This run uses the IHP SG13G2 PDK with a modified .lib file. The gates' delay, capacitance and power values were changed, so the results differ from those of the original IHP SG13G2. The other PDK files (.lef, .gds, wire RC) are unchanged.

--- config.mk ---
export PLATFORM = ihp-sg13g2
export DESIGN_NAME = mem_wb_stage
export DESIGN_NICKNAME = d
export VERILOG_FILES = /design/src/rtl/cpu_pkg.sv /design/src/rtl/dmem_handshake.sv /design/src/rtl/mem_wb_stage.sv
export SDC_FILE = /design/constraint.sdc
export NUM_CORES = 1
export LEC_CHECK = 0
export BUFFER_PORTS_ARGS = -buffer_cell sg13g2_buf_2
export CAP_MARGIN = 15
export CORE_MARGIN = 25
export CORE_UTILIZATION = 52
export DETAILED_ROUTE_END_ITERATION = 10
export LIB_FILES = /design/modified/sg13g2_stdcell_typ_1p20V_25C.lib
export PLACE_DENSITY = 0.86
export RECOVER_POWER = 100
export SLEW_MARGIN = 15
export SYNTH_ARGS = -nofsm -noshare
export SYNTH_HDL_FRONTEND = slang
export SYNTH_SLANG_ARGS = --single-unit
--- constraint.sdc ---
create_clock -name clk -period 1.7 [get_ports clk]
set_input_delay 0.17 -clock clk [delete_from_list [all_inputs] [get_ports clk]]
set_output_delay 0.17 -clock clk [all_outputs]
set_load 0.02 [all_outputs]
--- src/rtl/cpu_pkg.sv ---
// Shared encodings for the memory/writeback stage: opcodes, I-type sub-ops, FSM states
// and instruction field positions.
package cpu_pkg;

   typedef enum logic [1:0] {
      OP_R    = 2'b00,
      OP_I    = 2'b01,
      OP_JMP  = 2'b10,
      OP_HALT = 2'b11
   } opcode_e;

   typedef enum logic [1:0] {
      I_ADDI = 2'b00,
      I_LD   = 2'b01,
      I_ST   = 2'b10,
      I_CMP  = 2'b11
   } isub_e;

   typedef enum logic [1:0] {
      IDLE     = 2'b00,
      MEM_WAIT = 2'b01,
      HALTED   = 2'b10
   } state_e;

   localparam int INSTR_W = 8;
   localparam int OPC_MSB = 7;
   localparam int OPC_LSB = 6;
   localparam int SUB_MSB = 5;
   localparam int SUB_LSB = 4;
   localparam int RT_MSB  = 3;
   localparam int RT_LSB  = 2;

endpackage

--- src/rtl/dmem_handshake.sv ---
// Data-memory req/ack engine: holds the request until ack (or timeout) and reports completion.
// Optional timeout counter is enabled by defining MEM_TIMEOUT_EN.
module dmem_handshake #(
   parameter int DATA_W         = 8,
   parameter int ADDR_W         = 8,
   parameter int TIMEOUT_CYCLES = 16
) (
   input  logic              clk,
   input  logic              rst_n,
   input  logic              i_start,
   input  logic              i_we,
   input  logic [ADDR_W-1:0] i_addr,
   input  logic [DATA_W-1:0] i_wdata,
   output logic              dmem_req,
   output logic              dmem_we,
   output logic [ADDR_W-1:0] dmem_addr,
   output logic [DATA_W-1:0] dmem_wdata,
   input  logic              dmem_ack,
   input  logic [DATA_W-1:0] dmem_rdata,
   output logic              o_done,
   output logic              o_timed_out,
   output logic [DATA_W-1:0] o_rdata
);

   logic              r_req;
   logic              r_we;
   logic [ADDR_W-1:0] r_addr;
   logic [DATA_W-1:0] r_wdata;

   // ack is only meaningful while the request is up
   assign o_done  = r_req & dmem_ack;
   assign o_rdata = dmem_rdata;

`ifdef MEM_TIMEOUT_EN
   localparam int CNT_W = (TIMEOUT_CYCLES > 1) ? $clog2(TIMEOUT_CYCLES) : 1;
   logic [CNT_W-1:0] r_cnt;

   // an ack on the final count takes priority over the timeout
   assign o_timed_out = r_req & ~dmem_ack & (r_cnt == CNT_W'(TIMEOUT_CYCLES - 1));

   always_ff @(posedge clk or negedge rst_n) begin
      if (!rst_n) begin
         r_cnt <= '0;
      end else if (i_start) begin
         r_cnt <= '0;
      end else if (r_req) begin
         r_cnt <= r_cnt + 1'b1;
      end
   end
`else
   logic w_unused_timeout;
   assign w_unused_timeout = (TIMEOUT_CYCLES > 0);
   assign o_timed_out      = 1'b0;
`endif

   always_ff @(posedge clk or negedge rst_n) begin
      if (!rst_n) begin
         r_req   <= 1'b0;
         r_we    <= 1'b0;
         r_addr  <= '0;
         r_wdata <= '0;
      end else if (i_start) begin
         r_req   <= 1'b1;
         r_we    <= i_we;
         r_addr  <= i_addr;
         r_wdata <= i_wdata;
      end else if (o_done || o_timed_out) begin
         r_req <= 1'b0;
      end
   end

   assign dmem_req   = r_req;
   assign dmem_we    = r_we;
   assign dmem_addr  = r_addr;
   assign dmem_wdata = r_wdata;

endmodule

--- src/rtl/mem_wb_stage.sv ---
// Memory/writeback stage: LD/ST via req/ack port, register writeback, jump redirect, halt.
// Define MEM_TIMEOUT_EN to bound the wait for dmem_ack and raise a sticky mem_err.
module mem_wb_stage
   import cpu_pkg::*;
#(
   parameter int DATA_W         = 8,
   parameter int ADDR_W         = 8,
   parameter int TIMEOUT_CYCLES = 16
) (
   input  logic               clk,
   input  logic               rst_n,
   input  logic               valid_in,
   input  logic [INSTR_W-1:0] instr_in,
   input  logic [DATA_W-1:0]  alu_result_in,
   input  logic [DATA_W-1:0]  write_data_in,
   input  logic [7:0]         pc_alu_in,
   output logic               stall_out,
   output logic               dmem_req,
   output logic               dmem_we,
   output logic [ADDR_W-1:0]  dmem_addr,
   output logic [DATA_W-1:0]  dmem_wdata,
   input  logic               dmem_ack,
   input  logic [DATA_W-1:0]  dmem_rdata,
   output logic               wb_en,
   output logic [1:0]         wb_reg,
   output logic [DATA_W-1:0]  wb_data,
   output logic               redirect_valid,
   output logic [7:0]         redirect_pc,
   output logic               halted,
   output logic               mem_err
);

   state_e              r_state, w_state_nxt;
   logic                r_wb_en, w_wb_en_nxt;
   logic [1:0]          r_wb_reg, w_wb_reg_nxt;
   logic [DATA_W-1:0]   r_wb_data, w_wb_data_nxt;
   logic                r_redir_vld, w_redir_vld_nxt;
   logic [7:0]          r_redir_pc, w_redir_pc_nxt;
   logic                r_halted, w_halted_nxt;
   logic                r_is_ld, w_is_ld_nxt;
   logic [1:0]          r_rt, w_rt_nxt;

   logic                w_start, w_start_we;
   logic                w_hs_done, w_hs_timed_out;
   logic [DATA_W-1:0]   w_hs_rdata;
   logic [ADDR_W-1:0]   w_addr;

   opcode_e             w_opcode;
   isub_e               w_sub;
   logic [1:0]          w_rt;
   logic                w_unused;

   assign w_opcode = opcode_e'(instr_in[OPC_MSB:OPC_LSB]);
   assign w_sub    = isub_e'(instr_in[SUB_MSB:SUB_LSB]);
   assign w_rt     = instr_in[RT_MSB:RT_LSB];
   assign w_unused = &{1'b0, instr_in[RT_LSB-1:0]};

   generate
      if (ADDR_W <= DATA_W) begin : g_addr_trunc
         assign w_addr = alu_result_in[ADDR_W-1:0];
      end else begin : g_addr_zext
         assign w_addr = {{(ADDR_W-DATA_W){1'b0}}, alu_result_in};
      end
   endgenerate

   dmem_handshake #(
      .DATA_W         (DATA_W),
      .ADDR_W         (ADDR_W),
      .TIMEOUT_CYCLES (TIMEOUT_CYCLES)
   ) u_dmem_hs (
      .clk         (clk),
      .rst_n       (rst_n),
      .i_start     (w_start),
      .i_we        (w_start_we),
      .i_addr      (w_addr),
      .i_wdata     (write_data_in),
      .dmem_req    (dmem_req),
      .dmem_we     (dmem_we),
      .dmem_addr   (dmem_addr),
      .dmem_wdata  (dmem_wdata),
      .dmem_ack    (dmem_ack),
      .dmem_rdata  (dmem_rdata),
      .o_done      (w_hs_done),
      .o_timed_out (w_hs_timed_out),
      .o_rdata     (w_hs_rdata)
   );

   always_comb begin
      w_state_nxt     = r_state;
      w_wb_en_nxt     = 1'b0;
      w_wb_reg_nxt    = r_wb_reg;
      w_wb_data_nxt   = r_wb_data;
      w_redir_vld_nxt = 1'b0;
      w_redir_pc_nxt  = r_redir_pc;
      w_halted_nxt    = r_halted;
      w_is_ld_nxt     = r_is_ld;
      w_rt_nxt        = r_rt;
      w_start         = 1'b0;
      w_start_we      = 1'b0;
      case (r_state)
         IDLE: begin
            if (valid_in) begin
               case (w_opcode)
                  OP_R: begin
                     w_wb_en_nxt   = 1'b1;
                     w_wb_reg_nxt  = instr_in[SUB_MSB:SUB_LSB];
                     w_wb_data_nxt = alu_result_in;
                  end
                  OP_I: begin
                     if (w_sub == I_LD || w_sub == I_ST) begin
                        w_start     = 1'b1;
                        w_start_we  = (w_sub == I_ST);
                        w_is_ld_nxt = (w_sub == I_LD);
                        w_rt_nxt    = w_rt;
                        w_state_nxt = MEM_WAIT;
                     end else begin
                        w_wb_en_nxt   = 1'b1;
                        w_wb_reg_nxt  = w_rt;
                        w_wb_data_nxt = alu_result_in;
                     end
                  end
                  OP_JMP: begin
                     w_redir_vld_nxt = 1'b1;
                     w_redir_pc_nxt  = pc_alu_in;
                  end
                  default: begin
                     w_halted_nxt = 1'b1;
                     w_state_nxt  = HALTED;
                  end
               endcase
            end
         end
         MEM_WAIT: begin
            if (w_hs_done) begin
               w_state_nxt = IDLE;
               if (r_is_ld) begin
                  w_wb_en_nxt   = 1'b1;
                  w_wb_reg_nxt  = r_rt;
                  w_wb_data_nxt = w_hs_rdata;
               end
            end else if (w_hs_timed_out) begin
               // a timed-out load still retires, with zero data
               w_state_nxt = IDLE;
               if (r_is_ld) begin
                  w_wb_en_nxt   = 1'b1;
                  w_wb_reg_nxt  = r_rt;
                  w_wb_data_nxt = '0;
               end
            end
         end
         default: begin
         end
      endcase
   end

   always_ff @(posedge clk or negedge rst_n) begin
      if (!rst_n) begin
         r_state     <= IDLE;
         r_wb_en     <= 1'b0;
         r_wb_reg    <= '0;
         r_wb_data   <= '0;
         r_redir_vld <= 1'b0;
         r_redir_pc  <= '0;
         r_halted    <= 1'b0;
         r_is_ld     <= 1'b0;
         r_rt        <= '0;
      end else begin
         r_state     <= w_state_nxt;
         r_wb_en     <= w_wb_en_nxt;
         r_wb_reg    <= w_wb_reg_nxt;
         r_wb_data   <= w_wb_data_nxt;
         r_redir_vld <= w_redir_vld_nxt;
         r_redir_pc  <= w_redir_pc_nxt;
         r_halted    <= w_halted_nxt;
         r_is_ld     <= w_is_ld_nxt;
         r_rt        <= w_rt_nxt;
      end
   end

`ifdef MEM_TIMEOUT_EN
   logic r_mem_err;
   always_ff @(posedge clk or negedge rst_n) begin
      if (!rst_n) begin
         r_mem_err <= 1'b0;
      end else if (w_hs_timed_out) begin
         r_mem_err <= 1'b1;
      end
   end
   assign mem_err = r_mem_err;
`else
   assign mem_err = 1'b0;
`endif

   assign stall_out      = (r_state != IDLE);
   assign wb_en          = r_wb_en;
   assign wb_reg         = r_wb_reg;
   assign wb_data        = r_wb_data;
   assign redirect_valid = r_redir_vld;
   assign redirect_pc    = r_redir_pc;
   assign halted         = r_halted;

endmodule

--- ihp-sg13g2_excerpts/config.mk ---
# From ihp-sg13g2/config.mk (excerpt)
# A value set with ?= is a default, which the design's own settings replace.
export DONT_USE_CELLS += \
sg13g2_lgcp_1 \
sg13g2_sighold \
sg13g2_slgcp_1 \
sg13g2_dfrbp_2
export MIN_ROUTING_LAYER    ?= Metal2
export MAX_ROUTING_LAYER    ?= Metal5
--- ihp-sg13g2_excerpts/tech.lef ---
# From ihp-sg13g2/lef/sg13g2_tech.lef (excerpt)
LAYER Metal2
  TYPE ROUTING ;
  DIRECTION VERTICAL ;
  PITCH 0.48 ;
  WIDTH 0.20 ;
END Metal2
LAYER Metal3
  TYPE ROUTING ;
  DIRECTION HORIZONTAL ;
  PITCH 0.42 ;
  WIDTH 0.20 ;
END Metal3
LAYER Metal4
  TYPE ROUTING ;
  DIRECTION VERTICAL ;
  PITCH 0.48 ;
  WIDTH 0.20 ;
END Metal4
LAYER Metal5
  TYPE ROUTING ;
  DIRECTION HORIZONTAL ;
  PITCH 0.42 ;
  WIDTH 0.20 ;
END Metal5
# From ihp-sg13g2/lef/sg13g2_stdcell.lef (excerpt)
SITE CoreSite
  CLASS CORE ;
  SIZE 0.48 BY 3.78 ;
END CoreSite
--- ihp-sg13g2_excerpts/setRC.tcl ---
# From ihp-sg13g2/setRC.tcl (excerpt)
# kohm/um and pF/um, for estimates until the routed wires are extracted.
set_layer_rc -layer Metal2 -resistance 2.53519E-03 -capacitance 1.69121E-04
set_layer_rc -layer Metal3 -resistance 1.54329E-03 -capacitance 1.82832E-04
set_layer_rc -layer Metal4 -resistance 6.31424E-04 -capacitance 1.66454E-04
set_layer_rc -layer Metal5 -resistance 6.84051E-04 -capacitance 8.57431E-05
set_wire_rc -signal -resistance 2.07259E-03 -capacitance 1.73072E-04
set_wire_rc -clock -resistance 2.48603E-03 -capacitance 1.44812E-04
--- ihp-sg13g2_excerpts/modified/cells.lib ---
/* Modified .lib (not the original IHP SG13G2 values) */
/* Excerpt of the modified library that the flow read. Cells: for some kinds of gate, the type with
   the most instances after synthesis of run 1. Some cells of the worst setup path after synthesis
   of run 1 are included. Delay tables are given for some arcs of that path, cut to the rows and
   columns near its slews and loads. Where several tables fit an arc's edges, the slowest sets its
   delay; tables that set no delay on this path are left out. Further tables are examples, with
   their first few index points only. Everything else is left out. */
/* /design/modified/sg13g2_stdcell_typ_1p20V_25C.lib (modified) */
library (sg13g2_stdcell_typ_1p20V_25C) {
  delay_model : table_lookup;
  capacitive_load_unit (1,pf);
  leakage_power_unit : "1pW";
  time_unit : "1ns";
  voltage_unit : "1V";
  nom_voltage : 1.2;
  power_lut_template (POWER_7x7ds1) {
    variable_1 : input_transition_time;
    variable_2 : total_output_net_capacitance;
  }
  lu_table_template (TIMING_DELAY_7x7ds1) {
    variable_1 : input_net_transition;
    variable_2 : total_output_net_capacitance;
  }
  power_lut_template (passive_POWER_7x1ds1) {
    variable_1 : input_transition_time;
  }
  cell (sg13g2_a21oi_1) {
    area : 9.072;
    cell_leakage_power : 77.8444;
    pin (Y) {
      direction : "output";
      function : "!((A1*A2)+B1)";
      max_capacitance : 0.3;
      timing () {
        related_pin : "A1";
        timing_sense : negative_unate;
        timing_type : combinational;
        cell_rise (TIMING_DELAY_7x7ds1) {
          index_1 ("0.0186, 0.0966");
          index_2 ("0.001, 0.0234");
          values ( \
            "0.0501939, 0.191212", \
            "0.0777331, 0.225943" \
          );
        }
      }
    }
    pin (A1) {
      direction : "input";
      capacitance : 0.00295364;
    }
    pin (A2) {
      direction : "input";
      capacitance : 0.0029885;
    }
    pin (B1) {
      direction : "input";
      capacitance : 0.00282072;
    }
  }
  cell (sg13g2_buf_8) {
    area : 23.5872;
    cell_leakage_power : 235.515;
    pin (X) {
      direction : "output";
      function : "A";
      max_capacitance : 2.4;
      timing () {
        related_pin : "A";
        timing_sense : positive_unate;
        timing_type : combinational;
        cell_fall (TIMING_DELAY_7x7ds1) {
          index_1 ("0.0966, 0.174, 0.3294");
          index_2 ("0.001, 0.1872");
          values ( \
            "0.130257, 0.217036", \
            "0.162418, 0.25201", \
            "0.208876, 0.304823" \
          );
        }
      }
      internal_power () {
        related_pin : "A";
        rise_power (POWER_7x7ds1) {
          index_1 ("0.0186, 0.0966");
          index_2 ("0.001, 0.1872");
          values ( \
            "0.031001, 0.0345466", \
            "0.0303904, 0.0328437" \
          );
        }
      }
    }
    pin (A) {
      direction : "input";
      capacitance : 0.00813749;
    }
  }
  cell (sg13g2_dfrbpq_1) {
    area : 48.9888;
    cell_leakage_power : 285.889;
    pin (Q) {
      direction : "output";
      function : "IQ";
      max_capacitance : 0.3;
      timing () {
        related_pin : "CLK";
        timing_sense : non_unate;
        timing_type : rising_edge;
        cell_fall (TIMING_DELAY_7x7ds1) {
          index_1 ("0.0186, 0.0966, 0.174");
          index_2 ("0.001, 0.0234, 0.039");
          values ( \
            "0.180513, 0.244668, 0.285165", \
            "0.224516, 0.288818, 0.329476", \
            "0.254097, 0.318365, 0.358978" \
          );
        }
      }
    }
    pin (CLK) {
      direction : "input";
      capacitance : 0.00318513;
      internal_power () {
        rise_power (passive_POWER_7x1ds1) {
          index_1 ("0.0186, 0.0966");
          values ( \
            "0.00938978, 0.00906142" \
          );
        }
      }
    }
    pin (D) {
      direction : "input";
      capacitance : 0.00163256;
    }
    pin (RESET_B) {
      direction : "input";
      capacitance : 0.00584966;
    }
    ff (IQ,IQN) {
      clear : "RESET_B'";
      clocked_on : "CLK";
      next_state : "D";
    }
  }
  cell (sg13g2_inv_1) {
    area : 5.4432;
    cell_leakage_power : 30.2415;
    pin (Y) {
      direction : "output";
      function : "!(A)";
      max_capacitance : 0.3;
      timing () {
        related_pin : "A";
        timing_sense : negative_unate;
        timing_type : combinational;
        cell_rise (TIMING_DELAY_7x7ds1) {
          index_1 ("0.0186, 0.0966");
          index_2 ("0.001, 0.0234");
          values ( \
            "0.0257059, 0.106121", \
            "0.0497917, 0.159224" \
          );
        }
      }
    }
    pin (A) {
      direction : "input";
      capacitance : 0.00324022;
    }
  }
  cell (sg13g2_mux2_1) {
    area : 18.144;
    cell_leakage_power : 174.901;
    pin (X) {
      direction : "output";
      function : "(!S*A0)+(S*A1)";
      max_capacitance : 0.3;
      timing () {
        related_pin : "S";
        timing_sense : negative_unate;
        timing_type : combinational;
        when : "(A0 * !A1)";
        cell_rise (TIMING_DELAY_7x7ds1) {
          index_1 ("0.0186, 0.0966");
          index_2 ("0.001, 0.0234");
          values ( \
            "0.161787, 0.258726", \
            "0.208408, 0.305493" \
          );
        }
      }
      internal_power () {
        related_pin : "S";
        rise_power (POWER_7x7ds1) {
          index_1 ("0.0186, 0.0966, 0.174");
          index_2 ("0.001, 0.0234");
          values ( \
            "0.0118906, 0.0123892", \
            "0.0117709, 0.0122442", \
            "0.01173, 0.0121106" \
          );
        }
      }
    }
    pin (A0) {
      direction : "input";
      capacitance : 0.00319763;
    }
    pin (A1) {
      direction : "input";
      capacitance : 0.0033173;
    }
    pin (S) {
      direction : "input";
      capacitance : 0.00580786;
    }
  }
  cell (sg13g2_nand2_1) {
    area : 7.2576;
    cell_leakage_power : 30.0609;
    pin (Y) {
      direction : "output";
      function : "!(A*B)";
      max_capacitance : 0.3;
    }
    pin (A) {
      direction : "input";
      capacitance : 0.00253962;
    }
    pin (B) {
      direction : "input";
      capacitance : 0.00262075;
    }
  }
  cell (sg13g2_nand2_2) {
    area : 10.8864;
    pin (Y) {
      direction : "output";
      function : "!(A*B)";
      max_capacitance : 0.6;
      timing () {
        related_pin : "B";
        timing_sense : negative_unate;
        timing_type : combinational;
        cell_fall (TIMING_DELAY_7x7ds1) {
          index_1 ("0.0966, 0.174, 0.3294");
          index_2 ("0.001, 0.0468, 0.078");
          values ( \
            "0.0768564, 0.228005, 0.318064", \
            "0.0947732, 0.270282, 0.364421", \
            "0.117167, 0.339691, 0.445131" \
          );
        }
      }
    }
    pin (A) {
      direction : "input";
      capacitance : 0.00492063;
    }
    pin (B) {
      direction : "input";
      capacitance : 0.00502755;
    }
  }
  cell (sg13g2_nor3_1) {
    area : 9.072;
    cell_leakage_power : 32.3286;
    pin (Y) {
      direction : "output";
      function : "!(A+B+C)";
      max_capacitance : 0.3;
    }
    pin (A) {
      direction : "input";
      capacitance : 0.00261955;
    }
    pin (B) {
      direction : "input";
      capacitance : 0.00262937;
    }
    pin (C) {
      direction : "input";
      capacitance : 0.00252192;
    }
  }
  cell (sg13g2_nor3_2) {
    area : 16.3296;
    pin (Y) {
      direction : "output";
      function : "!(A+B+C)";
      max_capacitance : 0.6;
      timing () {
        related_pin : "B";
        timing_sense : negative_unate;
        timing_type : combinational;
        cell_rise (TIMING_DELAY_7x7ds1) {
          index_1 ("0.0186, 0.0966");
          index_2 ("0.001, 0.0468");
          values ( \
            "0.0711673, 0.296335", \
            "0.098168, 0.328337" \
          );
        }
      }
    }
    pin (A) {
      direction : "input";
      capacitance : 0.00501093;
    }
    pin (B) {
      direction : "input";
      capacitance : 0.00500407;
    }
    pin (C) {
      direction : "input";
      capacitance : 0.00484751;
    }
  }
  cell (sg13g2_o21ai_1) {
    area : 9.072;
    cell_leakage_power : 87.3816;
    pin (Y) {
      direction : "output";
      function : "!((A1+A2)*B1)";
      max_capacitance : 0.3;
      timing () {
        related_pin : "A1";
        timing_sense : negative_unate;
        timing_type : combinational;
        cell_rise (TIMING_DELAY_7x7ds1) {
          index_1 ("0.0186, 0.0966");
          index_2 ("0.001, 0.0234");
          values ( \
            "0.090236, 0.301896", \
            "0.12872, 0.345643" \
          );
        }
      }
    }
    pin (A1) {
      direction : "input";
      capacitance : 0.00320297;
    }
    pin (A2) {
      direction : "input";
      capacitance : 0.00317357;
    }
    pin (B1) {
      direction : "input";
      capacitance : 0.00304915;
    }
  }
  cell (sg13g2_or2_1) {
    area : 9.072;
    cell_leakage_power : 41.3622;
    pin (X) {
      direction : "output";
      function : "(A+B)";
      max_capacitance : 0.3;
      timing () {
        related_pin : "A";
        timing_sense : positive_unate;
        timing_type : combinational;
        cell_fall (TIMING_DELAY_7x7ds1) {
          index_1 ("0.0186, 0.0966");
          index_2 ("0.001, 0.0234, 0.039");
          values ( \
            "0.101074, 0.17154, 0.21081", \
            "0.133076, 0.204438, 0.243744" \
          );
        }
      }
    }
    pin (A) {
      direction : "input";
      capacitance : 0.00202437;
    }
    pin (B) {
      direction : "input";
      capacitance : 0.00188364;
    }
  }
  cell (sg13g2_tielo) {
    area : 7.2576;
    cell_leakage_power : 34.7088;
    pin (L_LO) {
      direction : "output";
      function : "0";
    }
  }
  cell (sg13g2_xor2_1) {
    area : 14.5152;
    cell_leakage_power : 116.435;
    pin (X) {
      direction : "output";
      function : "(A^B)";
      max_capacitance : 0.3;
      timing () {
        related_pin : "A";
        timing_sense : non_unate;
        timing_type : combinational;
        cell_rise (TIMING_DELAY_7x7ds1) {
          index_1 ("0.0186, 0.0966");
          index_2 ("0.001, 0.0234, 0.039");
          values ( \
            "0.085153, 0.276467, 0.407498", \
            "0.126642, 0.324462, 0.455919" \
          );
        }
      }
    }
    pin (A) {
      direction : "input";
      capacitance : 0.00471112;
    }
    pin (B) {
      direction : "input";
      capacitance : 0.0042112;
    }
  }
}
Results with the modified .lib:
# After elaboration in Yosys (flattened, before gate mapping)
# Index checks and enable logic that the tools add are counted.
# W data, S select, Z words.
[op_classes]
bitwise = 2
reduce_logical = 13
n_mul = 0
n_lt_le_gt_ge = 0
n_mux = 36
n_addsub = 0
shift = 0
div_mod_pow = 0
eq_ne = 12
[op_table]
columns = ["operator", "count"]
rows = [
  ["$mux W8", 4],
  ["$pmux W8 S2", 2],
  ["$mux W1", 17],
  ["$pmux W2 S2", 4],
  ["$mux W2", 7],
  ["$eq A2 B1 Y1 const B", 3],
  ["$ne A2 B2 Y1 const B", 3],
  ["$ne A3 B3 Y1 const B", 2],
  ["$reduce_and A3 Y1", 2],
  ["$reduce_and A6 Y1", 1],
  ["$reduce_bool A2 Y1", 3],
  ["$reduce_and A5 Y1", 1],
  ["$eq A2 B2 Y1 const B", 2],
  ["$logic_not A2 Y1", 2],
  ["$pmux W1 S2", 2],
  ["$reduce_and A4 Y1", 1],
  ["$ne A3 B2 Y1 const B", 1],
  ["$reduce_or A3 Y1", 1],
  ["$ne A2 B1 Y1 const B", 1],
  ["$reduce_or A2 Y1", 1],
  ["$and A1 B1 Y1", 1],
  ["$logic_or A1 B1 Y1", 1],
  ["$not A1 Y1", 1],
]
[totals]
mem_bits_ro = 0
out_inout_bits = 41
input_bits = 44
elab_cells = 76
ram_bits = 0
latch_bits = 0
mem_count = 0
ff_bits = 44

# Logic depth before layout (Yosys ltp)
# Gate-level depths: netlist of run 1.
[depth]
ltp_word = 7
ltp_mapped = 6
mapped_depth_nobuf = 4

# By module
# Synthesis of run 1 repeated with hierarchy kept, for this count alone.
[hier_totals]
cells_unflattened = 158
hier_area_um2 = 3605.2
[modules_own_cells]
columns = ["module", "seq_area_each_um2", "cells_each", "area_each_um2", "instances"]
rows = [
  ["mem_wb_stage", 1273.7, 108, 2209.9, 1],
  ["dmem_handshake", 881.8, 50, 1395.3, 1],
]

# Worst setup path before layout of run 1
# Ideal clock, no wire load.
[synth_path]
path_kind = "reg-to-reg"
start = "register r_state[0]"
end = "register u_dmem_hs.r_addr[0] (netlist: u_dmem_hs.dmem_addr[0])"
period_less_slack_ns = 1.198
path_slack_ns = 0.502
required_time_ns = 1.556
n_path_buf = 2
setup_ns = 0.144
t_arrival_ns = 1.053
path_stages_with_launch = 7
cell_sequence = "dfrbpq_1 or2_1 buf_4 nor3_2 nand2_2 buf_8 mux2_1"
[synth_between]
elab_chain_len = 2
[synth_lines]
columns = ["item", "line_no", "source"]
rows = [
  ["from (decl)", "mem_wb_stage.sv:33", "state_e r_state, w_state_nxt;"],
  ["from (signal assigned)", "mem_wb_stage.sv:168", "r_state <= w_state_nxt;"],
  ["$logic_not A2 Y1", "mem_wb_stage.sv:100", "case (r_state)"],
  ["$mux W1", "mem_wb_stage.sv:100", ""],
  ["to (signal assigned)", "dmem_handshake.sv:65", "r_addr <= i_addr;"],
  ["to (decl)", "dmem_handshake.sv:27", "logic [ADDR_W-1:0] r_addr;"],
]
# No other way between the ends.
# A chain may end at the register's enable or synchronous reset.

# Final worst setup path of run 1
[layout_path]
start = "register r_state[0]"
end = "register u_dmem_hs.r_wdata[5] (netlist: u_dmem_hs.dmem_wdata[5])"
[layout_between]
elab_chain_len = 2
[layout_lines]
columns = ["item", "line_no", "source"]
rows = [
  ["$logic_not A2 Y1", "mem_wb_stage.sv:100", ""],
  ["$mux W1", "mem_wb_stage.sv:100", ""],
  ["to (signal assigned)", "dmem_handshake.sv:66", "r_wdata <= i_wdata;"],
  ["to (decl)", "dmem_handshake.sv:28", "logic [DATA_W-1:0] r_wdata;"],
]
# No other way between the ends.

# The excerpt's cells in the synthesized netlist of run 1
[synth_cell_usage]
columns = ["cell", "count", "area_um2"]
rows = [
  ["mux2_1", 48, 870.9],
  ["dfrbpq_1", 44, 2155.5],
  ["inv_1", 7, 38.1],
  ["o21ai_1", 6, 54.4],
  ["nand2_1", 5, 36.3],
  ["buf_8", 3, 70.8],
  ["a21oi_1", 2, 18.1],
  ["nor3_1", 2, 18.1],
  ["nor3_2", 1, 16.3],
  ["xor2_1", 1, 14.5],
  ["nand2_2", 1, 10.9],
  ["or2_1", 1, 9.1],
  ["tielo", 1, 7.3],
  ["types not in the excerpt (9)", 12, 119.7],
  ["total", 134, 3440.1],
]

# Cell delays on the worst setup path before layout of run 1
# Ideal clock, no wire load.
[synth_path_start]
path_kind = "reg-to-reg"
launch_clk_at_ns = 0.0000
[synth_arcs]
columns = ["cell", "arc", "edges", "input_slew_ns", "load_pF", "cell_delay_ns"]
rows = [
  ["dfrbpq_1", "CLK -> Q", "rise -> fall", 0.0000, 0.0107, 0.1977],
  ["or2_1", "A -> X", "fall -> fall", 0.0494, 0.0034, 0.1212],
  ["buf_4", "A -> X", "fall -> fall", 0.0322, 0.0356, 0.1209],
  ["nor3_2", "B -> Y", "fall -> rise", 0.0545, 0.0113, 0.1348],
  ["nand2_2", "B -> Y", "rise -> fall", 0.1234, 0.0160, 0.1354],
  ["buf_8", "A -> X", "fall -> fall", 0.1029, 0.0576, 0.1593],
  ["mux2_1", "S -> X", "fall -> rise", 0.0511, 0.0016, 0.1839],
]
[synth_capture]
t_arrival_ns = 1.0531
required_time_ns = 1.5556
path_slack_ns = 0.5025

Results with the modified .lib:
==> results of run 1 <==
==> placed cells by master, fill, tap and decap left out, drive strengths merged <==
| master | count |
|---|---|
| a21oi | 2 |
| a22oi | 1 |
| buf | 105 |
| dfrbpq | 44 |
| inv | 11 |
| mux2 | 48 |
| nand2 | 6 |
| nand2b | 3 |
| nand3 | 1 |
| nor2 | 1 |
| nor2b | 1 |
| nor3 | 3 |
| nor4 | 1 |
| o21ai | 6 |
| or2 | 1 |
| tielo | 1 |
| xor2 | 1 |
==> through the flow <==
stage | hold WS (ns) | utilization [%]
6_report | 0.0533 | 66.3
5_1_grt | 0.0342 | 66.3
4_1_cts | 0.0405 | 67.6
3_5_place_dp | 0.359 | 65.2
3_3_place_gp | 0.334 | 65.2
2_1_floorplan | 0.267 | -
==> power groups by stage <==
| stage | combinational, uW | clock [uW] | sequential (uW) |
|---|---|---|---|
| floorplan | 30.4 | 0 | 1230 |
| global placement | 106 | 0 | 1220 |
| detailed placement | 108 | 0 | 1220 |
| CTS | 108 | 422 | 1200 |
| global route | 113 | 458 | 1200 |
| finish | 103 | 410 | 1200 |
==> kinds of logic (layout without fill, tap and decap cells) <==
kind of cell | count (synthesis) | after routing
DFF | 44 | 44
buffers and inverters | 14 | 116
other | 1 | 1
AOI/OAI and AO/OA | 9 | 9
muxes | 48 | 48
xor gates and xnor gates | 1 | 1
and+or+nand+nor | 17 | 17
==> area by class of cell <==
cell class                 instances  area [sq um]
fill                             342          2160
sequential                        44          2160
multi-input combinational         75          1120
timing repair buffer              96           773
clock buffer                       9           131
inverter                           7          38.1
clock inverter                     4          21.8
tie                                1          7.26
==> worst max-delay path: stages (launching register included) <==
cell      delay, ns
dfrbpq_1       0.25
or2_1          0.19
nor3_1         0.24
nand2_2        0.14
buf_1          0.26
mux2_1         0.25
==> metal layers <==
layer   up-vias  global-route usage (%)  share of wire (%)
Metal5        -                       0               0.36
Metal4        3                       0               0.62
Metal3        6                    10.4                 52
Metal2      558                    12.4                 48
Metal1      704                       -                  -
==> worst paths after layout <==
check | startpoint | end | slack [ns] | cells after the start
max | r_state[0] | u_dmem_hs.dmem_wdata[5] | 0.23 | 5
min | dmem_ack | u_dmem_hs.dmem_req | 0.05 | 2
max reg2reg | r_state[0] | u_dmem_hs.dmem_wdata[5] | 0.23 | 5
min reg2reg | halted | halted | 0.37 | 2
max in group asynchronous | rst_n | wb_data[2] | 1.06 | 2
min in group asynchronous | rst_n | wb_reg[0] | 0.21 | 1
==> results.md, run 1 <==
* Input/output buffers at 81
* Hold Path Class: in -> reg
* Layout area overhead at 23.3%
* Share of cells above drive strength 1 at 22.0%
* # Max-Cap Violations at 0
* Vias in the first global route at 1443
* Post-DP Area at 4170 sq um
* Via/cell ratio at 5.39
* Rows at 21
* Final WL at 6970 um
* Reg power frac at 70.0%
* Total power at 1710 uW
* Total number of vias at 1271
* Kind of critical path: reg -> reg
* Io pins at 85
* Critical path arrival at 1.64 ns
* DIE AREA at 17200 sq um
* CP Capture Type: register
* Multiplexer share of the synthesized area at 25.3%
* Switching share of total power at 17.5%
* Max-fanout violation count at 0
* YS warnings at 1
* Clock Tree Buf Depth at 2
* XOR/XNOR share of the synthesized area at 0.422%
* Outcome: finished, final reports clean
* Most frequent cell after synthesis: mux2_1
* Seq/Total Area, Yosys at 62.7%
* LEAKAGE at 0.0886 uW
* Tap cells at 0
* Synthesized flop and latch total at 44
* Core Area at 6400 sq um
* Syn_area_per_cell at 25.7 sq um
* Pre-CTS WS at 0.192 ns
* CTS Sinks at 44
* Max IR drop VDD at 2.96 mV
* DR WL/cell at 29.5 um
* Initial antenna violation count at 0
* Final instance area at 4240 sq um
* Hold Fails Final Rpt at 0
* Clock period minus worst slack at 1.47 ns
* Top_reg_cell synth: dfrbpq_1
* CTS H-tree lvls at 3
* Routability congestion estimate at 0.587
* TritonCTS clock tree: done
* Critical Path RT at 1.87 ns
* Yosys top cell area share at 62.7%
* Die height at 131 um
* GRT Total Usage at 5.68%
* Gate power share at 6.0%
* Nature of the critical path startpoint: register
* Biggest area consumer among synthesized cells: dfrbpq_1
* Placed insts at 223
* Largest family of logic cells by synthesized area: multiplexers
* Fin Setup TNS at 0 ns
* Simple-gate share of the synthesized area at 4.48%
* Max-slew violations at 0
* Slew headroom at 86.4%
* Chip width at 131 um
* WL Metal4 at 43 um
* Global-route wire length before repair at 10500 um
* Gr ovfl total at 0
* Clock buffer count from CTS at 9
* Final setup fails at 0
* Post-cts sizing count at 0
* Worst Path Max Fanout at 7
* Metal2 wire length at 3310 um
* Worst-path clk slew at 0.06 ns
* Initial core utilization at 53.7%
* Slew @ Worst Pin at 0.342 ns
* P per Cell Area at 403 nW/um^2
* Starting DRT DRC Count at 43
* Switching power of the nets at 300 uW
* Synth area leaders: dfrbpq_1, mux2_1, buf_8
* Final WS setup at 0.231 ns
* Worst-Skew Late Latency at 0.31 ns
* Ant diodes at 0
* Detail Placement HPWL at 5930 um
* DR DRC count at 0
* Compound-Gate Fraction of Synth Area at 2.43%
* Commonest cells post-synth: mux2_1, dfrbpq_1, inv_1
* Final Skew at 0.00628 ns
* Fraction of the cycle the final worst path needs at 86.4%
* Final nets at 278
* DR WL Metal3 at 3590 um
* Synth Cell Area at 3440 sq um
* Fmax at 681 MHz
* Clk pwr share at 24.0%
* Internal power at 1410 uW
* Post-route insts no fill at 236
* Netlist cell types at 22
* Cell count after synthesis at 134
* Cts hold-fix bufs at 0
* Post-CTS Setup Bufs at 0
* ANT nets after route at 0
* RSZ-0062 raised after global routing: false
* Mapped Nets at 178
* Drt first pass iters at 4
* Largest net degree at the start of global routing at 9
* CTS root buffer: buf_4
(Power assumes the default switching activity.)
==> run 2, diff against run 1 <==
Settings changed: CORE_UTILIZATION 52 to 25, PLACE_DENSITY 0.86 to not set.
Results with the modified .lib:
==> results.md, run 2 (synthesis results as in run 1) <==
* GRT Total Usage at 3.75% (-1.9 points)
* DIE AREA at 28000 sq um (+62%)
* Max-slew violations at 0 (unchanged)
* Tap cells at 0 (unchanged)
* CP Capture Type: register
* Input/output buffers at 81 (unchanged)
* Worst-Skew Late Latency at 0.31 ns (about the same)
* Max IR drop VDD at 3.47 mV (+17%)
* Global-route wire length before repair at 11100 um (+6.1%)
* Outcome: finished, final reports clean
* CTS root buffer: buf_4
* Worst Path Max Fanout at 6 (-1)
* Detail Placement HPWL at 6350 um (+7.1%)
* Initial antenna violation count at 0 (unchanged)
* Fillers at 896 (+160%)
* Total power at 1720 uW (+0.48%)
* Chip width at 167 um (+27%)
* CTS H-tree lvls at 3 (unchanged)
* Slew headroom at 86.4% (about the same)
* CP Depth at 5 (unchanged)
* Post-DP Area at 4200 sq um (+0.52%)
* TritonCTS clock tree: done
* Largest net degree at the start of global routing at 9 (unchanged)
* Commonest non-fill, non-tap cell in the layout: buf_1
* Most frequent cells in the layout: buf_1, mux2_1, dfrbpq_1
* Core Area at 13200 sq um (+110%)
* Final WS setup at 0.247 ns (+0.0158 ns)
* Crit Reg-Reg Endpoint: u_dmem_hs.dmem_addr[4]
* Die height at 167 um (+27%)
* Layout area overhead at 23.5%
* Crit path capture: u_dmem_hs.dmem_addr[4]
* Clock buffer count from CTS at 9 (unchanged)
* Internal power at 1410 uW (about the same)
* Slowest CP cell: buf_1
* Post-cts sizing count at 0 (unchanged)
* Worst r2r src: r_state[0]
* Post-CTS Setup Bufs at 0 (unchanged)
* R2R Setup Slk at 0.25 ns (+0.02 ns)
* Hold Path Class: in -> reg
* Gr ovfl total at 0 (unchanged)
* Vias in the first global route at 1468 (+1.7%)
* Drt first pass iters at 4 (unchanged)
* Switching share of total power at 17.9% (+0.40 points)
* Via/cell ratio at 5.30 (-1.6%)
* Critical path arrival at 1.62 ns (-0.02 ns)
* Gate power share at 6.1% (about the same)
* Worst-path clk slew at 0.06 ns (about the same)
* Slew @ Worst Pin at 0.342 ns (+0.000150 ns)
* Starting DRT DRC Count at 44 (+2.3%)
* Ant diodes at 0 (unchanged)
* Worst path bufs/invs at 1 (unchanged)
* RSZ-0062 raised after global routing: false
* Share of cells above drive strength 1 at 22.0% (unchanged)
* Initial core utilization at 26.0% (-28 points)
* Cts hold-fix bufs at 0 (unchanged)
* Worst path max stage delay at 0.27 ns (about the same)
* DR DRC count at 0 (unchanged)
* Critical Path RT at 1.87 ns (about the same)
* Hold slack final at 0.0431 ns (-0.0102 ns)
* Rows at 30 (+43%)
* Kind of critical path: reg -> reg
* Nature of the critical path startpoint: register
* Clk pwr share at 24.3% (+0.3 points)
* Clock Tree Buf Depth at 2 (unchanged)
* Fraction of the cycle the final worst path needs at 85.5% (-0.93 points)
* CP top delay family: simple AND/OR/NAND/NOR gates
* Routability congestion estimate at 0.545 (-7.1%)
* Fin Setup TNS at 0 ns (unchanged)
* DR WL/cell at 32.4 um (+9.6%)
* Crit-path cells: or2_1 -> nor3_2 -> nand2_2 -> buf_1 -> mux2_1
* Final Skew at 0.00714 ns (+0.000861 ns)
* Reg2Reg Depth at 5 (unchanged)
* LEAKAGE at 0.342 uW (+290%)
* Final nets at 278 (unchanged)
* P per Cell Area at 405 nW/um^2 (+0.35%)
* Hold Fails Final Rpt at 0 (unchanged)
* Total number of vias at 1251 (-1.6%)
* Clock period minus worst slack at 1.45 ns (-0.0158 ns)
* ANT nets after route at 0 (unchanged)
* # Max-Cap Violations at 0 (unchanged)
* Pre-CTS WS at 0.289 ns (+0.0970 ns)
* Reg power frac at 69.6% (-0.4 points)
* Io pins at 85 (unchanged)
* Final setup fails at 0 (unchanged)
* Switching power of the nets at 308 uW (+2.8%)
* Final instance area at 4250 sq um (+0.13%)
* Max-fanout violation count at 0 (unchanged)
* Fmax at 688 MHz (+1.1%)
* CTS Sinks at 44 (unchanged)
* Critical Path Source: r_state[0]
* Final WL at 7640 um (+9.6%)
## run 2: final cells by class
class | count | area, sq um | share of cell area [%]
Sequential cell | 44 | 2160 | 50.7
Multi-Input combinational cell | 75 | 1120 | 26.4
Timing Repair Buffer | 96 | 771 | 18.2
Clock buffer | 9 | 131 | 3.08
Inverter | 7 | 38.1 | 0.897
Clock inverter | 4 | 21.8 | 0.513
Tie cell | 1 | 7.26 | 0.171
## run 2: worst min path at each step
stage | startpoint | end | cells after the start
after detailed placement | halted | halted | 2
after floorplan | dmem_ack | u_dmem_hs.dmem_req | 1
final | dmem_ack | u_dmem_hs.dmem_req | 2
after global routing | dmem_ack | u_dmem_hs.dmem_req | 2
after CTS | dmem_ack | u_dmem_hs.dmem_req | 2
after global placement | halted | halted | 2
## run 2: routing by layer
metal   GRT usage (%)  wire length (um)  part of all wire, %  vias up
Metal1              -                 -                    -      699
Metal2           8.78              3980                   52      550
Metal3           6.45              3640                   48        2
Metal4              0                14                 0.18        0
Metal5              0                 0                    0        -
## run 2: power by group through the flow
stage	Clock [uW]	Sequential, uW	Combinational, uW
3_5_place_dp	0	1220	112
2_1_floorplan	0	1230	30.4
4_1_cts	446	1200	112
3_3_place_gp	0	1220	110
5_1_grt	487	1190	114
6_report	418	1200	104
## run 2: worst register-to-register path: stages, from the launching register on
cell      delay [ns]
dfrbpq_1        0.24
or2_1           0.20
nor3_2          0.17
nand2_2         0.17
buf_1           0.27
mux2_1          0.26
## run 2: stage by stage
step	cells	util (%)
6_report	236	32.1
3_3_place_gp	223	31.7
2_1_floorplan	134	-
4_1_cts	236	32.9
3_5_place_dp	223	31.7
5_1_grt	236	32.1
==> run 3, diff against run 2 <==
Settings changed: ABC_AREA set to 1.
Results with the modified .lib:
==> results.md, run 3 <==
* Critical Path Source: r_state[1]
* Worst r2r src: r_state[1]
* Metal4 Use GR at 0% (unchanged)
* Cell count after synthesis at 242 (+81%)
* Final setup fails at 0 (unchanged)
* Clock period minus worst slack at 1.47 ns (+0.0156 ns)
* Share of cells above drive strength 1 at 18.2% (-3.8 points)
* Synthesized flop and latch total at 44 (unchanged)
* Critical Path RT at 1.89 ns (+0.02 ns)
* Synth Cell Area at 3780 sq um (+9.9%)
* Global-route wire length before repair at 13000 um (+17%)
* Cts hold-fix bufs at 0 (unchanged)
* Post-cts sizing count at 0 (unchanged)
* Commonest cells post-synth: nor2_1, inv_1, dfrbpq_1
* Slew headroom at 86.4% (about the same)
* Starting DRT DRC Count at 73 (+66%)
* Worst Path Max Fanout at 7 (+1)
* Nature of the critical path startpoint: register
* Slew @ Worst Pin at 0.340 ns (-0.00173 ns)
* Hold path depth at 2 (unchanged)
* CTS root buffer: buf_4
* Gr ovfl total at 0 (unchanged)
* Hold Fails Final Rpt at 0 (unchanged)
* Chip width at 173 um (+3.4%)
* Most frequent cells in the layout: nor2_1, buf_1, inv_1
* Mapped Nets at 286 (+61%)
* Input/output buffers at 81 (unchanged)
* CP Capture Type: register
* Metal2 Use GR at 10.9% (+2.1 points)
* DR DRC count at 0 (unchanged)
* Netlist cell types at 23 (+4.5%)
* Layout area overhead at 21.4%
* Seq/Total Area, Yosys at 57.0% (-5.7 points)
* Hold Path Class: in -> reg
* YS warnings at 1 (unchanged)
* Worst path max stage delay at 0.24 ns (-0.03 ns)
* Core Area at 14800 sq um (+12%)
* Routability congestion estimate at 0.498 (-8.8%)
* TritonCTS clock tree: done
* Worst-path clk slew at 0.07 ns (about the same)
* Initial core utilization at 25.5% (-0.47 points)
* GRT Total Usage at 4.04% (+0.29 points)
* DR WL/cell at 25.1 um (-22%)
* WL Metal4 at 101 um (+620%)
* Critical path arrival at 1.66 ns (+0.04 ns)
* Fillers at 1031 (+15%)
* # Max-Cap Violations at 0 (unchanged)
* Syn_area_per_cell at 15.6 sq um (-39%)
* Biggest area consumer among synthesized cells: dfrbpq_1
* Final Skew at 0.00587 ns (-0.00127 ns)
* Final WS setup at 0.231 ns (-0.0156 ns)
* DIE AREA at 29900 sq um (+6.9%)
* Final nets at 388 (+40%)
* Drt first pass iters at 4 (unchanged)
* ANT nets after route at 0 (unchanged)
* Clock buffer count from CTS at 9 (unchanged)
* Io pins at 85 (unchanged)
* Gr busiest metal: Metal2
* Fmax at 681 MHz (-1.1%)
* Top_reg_cell synth: dfrbpq_1
* Commonest non-fill, non-tap cell in the layout: nor2_1
* Slowest CP cell: dfrbpq_1
* Total number of vias at 1741 (+39%)
* Rows at 32 (+6.7%)
* Die height at 173 um (+3.4%)
* Tap cells at 0 (unchanged)
* Reg2Reg Depth at 9 (+4)
* Max IR drop VDD at 4.28 mV (+23%)
* RSZ-0062 raised after global routing: false
* Yosys top cell area share at 57.0% (-5.7 points)
* Synth area leaders: dfrbpq_1, nor2_1, inv_1
* P per Cell Area at 664 nW/um^2 (+64%)
* Via/cell ratio at 5.03 (-5.1%)
* R2R Setup Slk at 0.23 ns (-0.02 ns)
* Largest net degree at the start of global routing at 9 (unchanged)
* Post-CTS Setup Bufs at 0 (unchanged)
* Ant diodes at 0 (unchanged)
* Metal3 Use GR at 5.83% (-0.63 points)
* Pre-CTS WS at 0.231 ns (-0.0575 ns)
* Most frequent cell after synthesis: nor2_1
* Max-slew violations at 0 (unchanged)
* Metal2 wire length at 5060 um (+27%)
* Fraction of the cycle the final worst path needs at 86.4% (+0.92 points)
* Final WL at 8690 um (+14%)
* Crit Reg-Reg Endpoint: u_dmem_hs.dmem_wdata[0]
* DR WL Metal3 at 3530 um (-2.8%)
* CTS Sinks at 44 (unchanged)
* CTS H-tree lvls at 3 (unchanged)
* Worst-Skew Late Latency at 0.32 ns (about the same)
* Hold EP: u_dmem_hs.dmem_req
* Kind of critical path: reg -> reg
* Fin Setup TNS at 0 ns (unchanged)
* Initial antenna violation count at 0 (unchanged)
* Clock Tree Buf Depth at 2 (unchanged)
* Max-fanout violation count at 0 (unchanged)
* Crit-path cells: nor2_2 -> and2_1 -> nand2b_2 -> inv_1 -> nand2b_2 -> buf_1 -> buf_1 -> nor2_1 -> a21oi_2
* Detail Placement HPWL at 7260 um (+14%)
* HP Start: dmem_ack
* Outcome: finished, final reports clean
* Vias in the first global route at 1858 (+27%)
* LEAKAGE at 0.382 uW (+12%)
run 3: critical path: cells and delay by family, from the launching register on:
| kind | cells | cell delay [ns] |
|---|---|---|
| compound gates | 1 | 0.05 |
| buf+inv | 3 | 0.48 |
| flops | 1 | 0.24 |
| simple gates | 5 | 0.56 |
run 3: cells by family (layout without fill, tap and decap cells):
| family | Yosys count | count (layout) | share of synthesized area (%) |
|---|---|---|---|
| AOI/OAI and AO/OA | 42 | 42 | 11.6 |
| buffers and inverters | 59 | 163 | 10.7 |
| DFF | 44 | 44 | 57.0 |
| other | 1 | 1 | 0.192 |
| and+or+nand+nor | 96 | 96 | 20.5 |
run 3: power breakdown:
part	internal (uW)	switching (uW)
registers	1640	115
logic	296	567
clock network	170	263
run 3: how the worst max path moves through the flow:
stage	to	slack, ns
2_1_floorplan	u_dmem_hs.dmem_addr[7]	0.65
3_3_place_gp	u_dmem_hs.dmem_wdata[0]	0.28
3_5_place_dp	u_dmem_hs.dmem_wdata[0]	0.23
4_1_cts	u_dmem_hs.dmem_wdata[0]	0.25
5_1_grt	u_dmem_hs.dmem_wdata[0]	0.09
6_report	u_dmem_hs.dmem_wdata[0]	0.23
run 3: final cells by class:
class | instances | area, sq um | share of cell area, %
Clock buffer | 9 | 131 | 2.84
Timing Repair Buffer | 101 | 806 | 17.5
Multi-Input combinational cell | 138 | 1200 | 26.1
Tie cell | 1 | 7.26 | 0.158
Sequential cell | 44 | 2160 | 46.9
Clock inverter | 4 | 21.8 | 0.474
Inverter | 49 | 272 | 5.93
run 3: per-stage QoR:
step / cell area, sq um / instances / total power [uW] / hold WS, ns / util [%]
final: 4590 / 346 / 3050 / 0.0356 / 31.0
after global placement: 4540 / 333 / 2730 / 0.327 / 30.7
after global routing: 4590 / 346 / 3280 / 0.00290 / 31.0
after detailed placement: 4540 / 333 / 2750 / 0.333 / 30.7
after CTS: 4690 / 346 / 3200 / 0.0200 / 31.7
after floorplan: 3780 / 242 / 2320 / 0.267 / -
run 3: metal layers:
| metal | share of wire, % | vias up |
|---|---|---|
| Metal1 | - | 973 |
| Metal4 | 1.2 | 0 |
| Metal2 | 58 | 760 |
| Metal3 | 41 | 8 |
| Metal5 | 0 | - |
